$ cat src/rtl/bcd_time_counter.sv
// Multi-field base-60 BCD time counter (MM:SS / HH:MM:SS) with RUN/PAUSED/ADJUST control and clamped digit load.
// Optional down counting is enabled by defining BCD_TIME_COUNTER_DOWN_EN.
module bcd_time_counter #(
    parameter int FIELDS  = 2,
    parameter int TOP_MAX = 59,
    parameter int SELW    = 3
) (
    input  logic                  clk_c,
    input  logic                  reset_c,
    input  logic                  tick,
    input  logic                  pause_c,
    input  logic                  adj,
    input  logic [SELW-1:0]       sel,
    input  logic [3:0]            num,
    input  logic                  load,
    input  logic                  dir,
    output logic [8*FIELDS-1:0]   digits,
    output logic                  running,
    output logic                  wrap
);
    localparam int NDIG = 2 * FIELDS;
    localparam int TOPF = FIELDS - 1;
    localparam logic [3:0] TOP_T = 4'(TOP_MAX / 10);
    localparam logic [3:0] TOP_O = 4'(TOP_MAX % 10);

    typedef enum logic [1:0] {ST_PAUSED, ST_RUN, ST_ADJUST} state_t;

    state_t              state_q, state_d;
    logic [8*FIELDS-1:0] digits_q, digits_d;
    logic                wrap_q, wrap_d;
    logic                running_q, running_d;
    logic [8*FIELDS-1:0] up_val, nxt_val;
    logic                up_wrap, nxt_wrap;
    logic                count_en;
    logic [3:0]          dmax;

    // Increment: whole carry chain resolves in one cycle.
    always_comb begin
        logic [3:0] o, t;
        logic       c;
        up_val = digits_q;
        c      = 1'b1;
        for (int f = 0; f < FIELDS; f++) begin
            o = digits_q[8*f +: 4];
            t = digits_q[8*f+4 +: 4];
            if (c) begin
                if (f == TOPF) begin
                    if (o == TOP_O && t == TOP_T) begin
                        o = 4'd0;
                        t = 4'd0;
                    end else if (o == 4'd9) begin
                        o = 4'd0;
                        t = t + 4'd1;
                        c = 1'b0;
                    end else begin
                        o = o + 4'd1;
                        c = 1'b0;
                    end
                end else if (o != 4'd9) begin
                    o = o + 4'd1;
                    c = 1'b0;
                end else begin
                    o = 4'd0;
                    if (t == 4'd5) begin
                        t = 4'd0;
                    end else begin
                        t = t + 4'd1;
                        c = 1'b0;
                    end
                end
            end
            up_val[8*f +: 4]   = o;
            up_val[8*f+4 +: 4] = t;
        end
        up_wrap = c;
    end

`ifdef BCD_TIME_COUNTER_DOWN_EN
    logic [8*FIELDS-1:0] dn_val;
    logic                dn_wrap;

    always_comb begin
        logic [3:0] o, t;
        logic       b;
        dn_val = digits_q;
        b      = 1'b1;
        for (int f = 0; f < FIELDS; f++) begin
            o = digits_q[8*f +: 4];
            t = digits_q[8*f+4 +: 4];
            if (b) begin
                if (f == TOPF) begin
                    // Borrow only reaches the top field when every lower field is zero.
                    if (o == 4'd0 && t == 4'd0) begin
                        o = TOP_O;
                        t = TOP_T;
                    end else if (o == 4'd0) begin
                        o = 4'd9;
                        t = t - 4'd1;
                        b = 1'b0;
                    end else begin
                        o = o - 4'd1;
                        b = 1'b0;
                    end
                end else if (o != 4'd0) begin
                    o = o - 4'd1;
                    b = 1'b0;
                end else begin
                    o = 4'd9;
                    if (t == 4'd0) begin
                        t = 4'd5;
                    end else begin
                        t = t - 4'd1;
                        b = 1'b0;
                    end
                end
            end
            dn_val[8*f +: 4]   = o;
            dn_val[8*f+4 +: 4] = t;
        end
        dn_wrap = b;
    end

    assign nxt_val  = dir ? dn_val  : up_val;
    assign nxt_wrap = dir ? dn_wrap : up_wrap;
`else
    logic dir_unused;
    assign dir_unused = dir;
    assign nxt_val    = up_val;
    assign nxt_wrap   = up_wrap;
`endif

    always_comb begin
        state_d  = state_q;
        digits_d = digits_q;
        wrap_d   = 1'b0;
        dmax     = 4'd9;

        if (adj)
            state_d = ST_ADJUST;
        else if (state_q == ST_ADJUST)
            state_d = ST_PAUSED;
        else if (pause_c)
            state_d = (state_q == ST_RUN) ? ST_PAUSED : ST_RUN;

        count_en = (state_q == ST_RUN) && tick && !adj;

        if (count_en) begin
            digits_d = nxt_val;
            wrap_d   = nxt_wrap;
        end else if (state_q == ST_ADJUST && load && int'(sel) < NDIG) begin
            for (int i = 0; i < NDIG; i++) begin
                if (int'(sel) == i) begin
                    if (i % 2 == 0)
                        dmax = 4'd9;
                    else if (i / 2 == TOPF)
                        dmax = TOP_T;
                    else
                        dmax = 4'd5;
                    digits_d[4*i +: 4] = (num > dmax) ? dmax : num;
                end
            end
            // Pull an over-range top field back to TOP_MAX in the same edge.
            if (digits_d[8*TOPF+4 +: 4] == TOP_T && digits_d[8*TOPF +: 4] > TOP_O)
                digits_d[8*TOPF +: 4] = TOP_O;
        end

        running_d = (state_d == ST_RUN);
    end

    always_ff @(posedge clk_c or posedge reset_c) begin
        if (reset_c) begin
            state_q   <= ST_PAUSED;
            digits_q  <= '0;
            wrap_q    <= 1'b0;
            running_q <= 1'b0;
        end else begin
            state_q   <= state_d;
            digits_q  <= digits_d;
            wrap_q    <= wrap_d;
            running_q <= running_d;
        end
    end

    assign digits  = digits_q;
    assign running = running_q;
    assign wrap    = wrap_q;
endmodule

$ cat config.mk
export PLATFORM = ihp-sg13g2
export DESIGN_NAME = bcd_time_counter
export DESIGN_NICKNAME = d
export VERILOG_FILES = /design/src/rtl/bcd_time_counter.sv
export SDC_FILE = /design/constraint.sdc
export NUM_CORES = 1
export LEC_CHECK = 0
export BUFFER_PORTS_ARGS = -buffer_cell sg13g2_buf_4
export CAP_MARGIN = 10
export CORE_ASPECT_RATIO = 0.9
export CORE_MARGIN = 20
export CORE_UTILIZATION = 50
export DETAILED_ROUTE_END_ITERATION = 8
export GPL_TIMING_DRIVEN = 0
export PLACE_DENSITY = 0.77
export SYNTH_ARGS = -nofsm -noshare
export SYNTH_HDL_FRONTEND = slang
export SYNTH_SLANG_ARGS = --single-unit
export TNS_END_PERCENT = 1
$ cat constraint.sdc
create_clock -name clk_c -period 1 [get_ports clk_c]
set_input_delay 0.2 -clock clk_c [delete_from_list [all_inputs] [get_ports clk_c]]
set_output_delay 0.2 -clock clk_c [all_outputs]
set_load 0.02 [all_outputs]
==> flow_summary.json <==
{
  "grt_max_degree": 9,
  "r2r_end": "digits[13]$_DFFE_PP0P_",
  "slowest_delay_ns": 0.23,
  "p_int_mw": 1.95,
  "yosysWarnings": 1,
  "dpl.hpwl_mm": 4.86,
  "crit_type": "register to register",
  "grt_pass1_wl_mm": 10.6,
  "violations": "negative setup slack",
  "drt_first_pass_iters": 4,
  "start_util": 0.534,
  "vias": 1764,
  "finalSetupViolations": 13,
  "portBuffers": 30,
  "power_density_nw_per_um2": 790,
  "synth_area_leaders": "dfrbpq_1, o21ai_1, nand4_1",
  "crit_path_end": "digits[13]$_DFFE_PP0P_",
  "ctsHoldBuffers": 0,
  "clkLatencyLatePin_ns": 0.20,
  "cts_root_buffer": "buf_4",
  "worstMarginPinSlew_ns": 0.261,
  "grt_pass1_vias": 1613,
  "gr-total-overflow": 0,
  "critPathMaxFanout": 8,
  "boundaryPins": 32,
  "first_iter_violations": 195,
  "crit_start": "digits[4]$_DFFE_PP0P_",
  "netlist_instances": 192,
  "htreeDepth": 2,
  "path_cells": "nor2b_2, nand4_1, buf_1, buf_1, o21ai_1, a21oi_1, a21oi_1",
  "ys_ff_latch": 20,
  "core_area_um2": 4870,
  "cap_violations": 0,
  "tns_ns": -0.725,
  "fin_ws_ns": -0.108,
  "power_leakage_nw": 112,
  "avgSynthCellArea_um2": 13.5,
  "cts.sink_count": 20,
  "status": "finished, violations left",
  "die_area_um2": 12600,
  "grtUsageTotal": 0.0742,
  "drive_above_1_share": 0.290,
  "antenna_found_initial": 0,
  "drc_errors": 0,
  "clkSlewWorstSetupHoldPaths_ns": 0.04,
  "slowest_stage": "dfrbpq_2",
  "cp-end-kind": "register",
  "grt_setup_unrepaired": "yes",
  "pwr-share-clk": 0.145,
  "cts_buffer_depth": 2,
  "final_common_cell": "buf_4",
  "p_sw_mw": 0.789,
  "hold_slack_ns": 0.144,
  "required_ns": 1.07,
  "ant_nets": 0,
  "die_x_um": 116,
  "area_growth_pct": 33.1,
  "cts_inserted_buffers": 5,
  "cp_num_cells": 7,
  "ys_types": 26,
  "wl_per_cell_um": 26.4,
  "worst_clock_skew_ns": 0.00380,
  "place.gp.congestion": 0.511,
  "drv_fanout": 0,
  "worst_setup_path_start_kind": "register",
  "fin_crit_ns": 1.11,
  "reg2regPathDepth": 7,
  "p_comb_frac": 0.320,
  "tap_cells": 0,
  "layout_common_cells": "buf_4, buf_1, o21ai_1",
  "diodes": 0,
  "p_sw_frac": 0.289,
  "fp.dieH_um": 108,
  "nets": 276,
  "viasPerCell": 6.73,
  "worst-path-buf-inv": 2,
  "crit_family": "simple AND/OR/NAND/NOR gates",
  "min_period_over_period": 1.11,
  "arrival_ns": 1.18,
  "cts_tree": "done",
  "rows": 17,
  "syn-num-nets": 206,
  "p_seq_frac": 0.534,
  "hold_path.class": "input port to register",
  "ir_drop_uv": 12200,
  "fmax_mhz": 902,
  "hold_viol_final": 0,
  "netlist_area_um2": 2600,
  "relSlewSlack": 0.896,
  "totalWireLength_mm": 6.93,
  "worstReg2RegStart": "digits[4]$_DFFE_PP0P_",
  "yosysSeqAreaShare": 0.377,
  "final_max_slew_viol_count": 0,
  "synth_top_area_cell": "dfrbpq_1",
  "synth_top_area_frac": 0.377,
  "rrSetupSlack_ns": -0.11
}
## sequential cells by signal (all words and copies together) (netlist names)
register,flops
digits,16
state_q,2
running,1
wrap,1
## worst min-delay path by stage
stage	start	to	cells after the start
floorplan	adj	running$_DFF_PP0_	1
global placement	digits[3]$_DFFE_PP0P_	digits[3]$_DFFE_PP0P_	2
detailed placement	digits[3]$_DFFE_PP0P_	digits[3]$_DFFE_PP0P_	2
CTS	adj	running$_DFF_PP0_	2
global route	adj	state_q[0]$_DFF_PP0_	2
finish	adj	state_q[0]$_DFF_PP0_	2
## power by group through the flow
stage / Sequential [mW] / Combinational, mW / Clock, mW
floorplan: 1.54 / 0.347 / 0
global placement: 1.48 / 0.730 / 0
detailed placement: 1.48 / 0.768 / 0
CTS: 1.46 / 0.819 / 0.402
global route: 1.48 / 0.950 / 0.436
finish: 1.46 / 0.877 / 0.397
## routing by layer
metal / wire length, µm / part of all wire / global-route usage
Metal2: 3340 / 0.48 / 0.194
Metal3: 2960 / 0.43 / 0.113
Metal4: 612 / 0.088 / 0.000746
Metal5: 13 / 0.0019 / 0
## cell type report
cell class	instances	area [µm²]
Fill cell	239	1410
Clock buffer	7	87.1
Sequential cell	20	1000
Buffer	5	61.7
Inverter	16	87.1
Multi-Input combinational cell	150	1510
Timing Repair Buffer	64	717
## worst reg2reg max path: stages (launching register included)
cell      delay (ns)
dfrbpq_2        0.23
nor2b_2         0.15
nand4_1         0.16
buf_1           0.10
buf_1           0.09
o21ai_1         0.10
a21oi_1         0.08
a21oi_1         0.07
## synthesized netlist by cell type
master / instances
and4_2: 1
inv_1: 16
a21o_1: 4
and3_1: 2
nand4_1: 11
nand2_2: 1
mux2_1: 4
nor2b_1: 7
nand3_1: 13
a21oi_1: 13
a221oi_1: 4
buf_1: 2
nand2b_1: 10
and2_1: 9
nand2_1: 15
buf_4: 2
nor2b_2: 6
nor2_1: 9
dfrbpq_1: 20
nor3_1: 5
o21ai_1: 24
or2_1: 2
nor4_1: 2
a22oi_1: 5
buf_2: 2
nand3b_1: 3
## what timing repair did
item                                    CTS  global route
endpoints found under the hold margin     0             0
pin swaps                                11             8
endpoints found under the setup margin   16            17
setup buffers                            22             6
resized for setup                        14            11
## metrics by stage
| stage | instance area [µm²] | utilization | worst slack, ns | total power [mW] | instances |
|---|---|---|---|---|---|
| floorplan | 2610 | - | -0.0278 | 1.88 | 192 |
| global placement | 3050 | 0.625 | -0.219 | 2.21 | 222 |
| detailed placement | 3090 | 0.634 | -0.360 | 2.25 | 228 |
| CTS | 3370 | 0.692 | -0.0714 | 2.68 | 256 |
| global route | 3460 | 0.710 | -0.171 | 2.87 | 262 |
| finish | 3460 | 0.710 | -0.108 | 2.74 | 262 |
## kinds of logic (layout without fill, tap and decap cells)
family / Yosys count / count (layout) / synth area share
multiplexers: 4 / 4 / 0.0279
flip-flops: 20 / 20 / 0.377
AO/OA/AOI/OAI: 50 / 50 / 0.192
buffers and inverters: 22 / 92 / 0.0572
AND/OR/NAND/NOR: 96 / 96 / 0.346
Power figures use the tool's default switching activity.
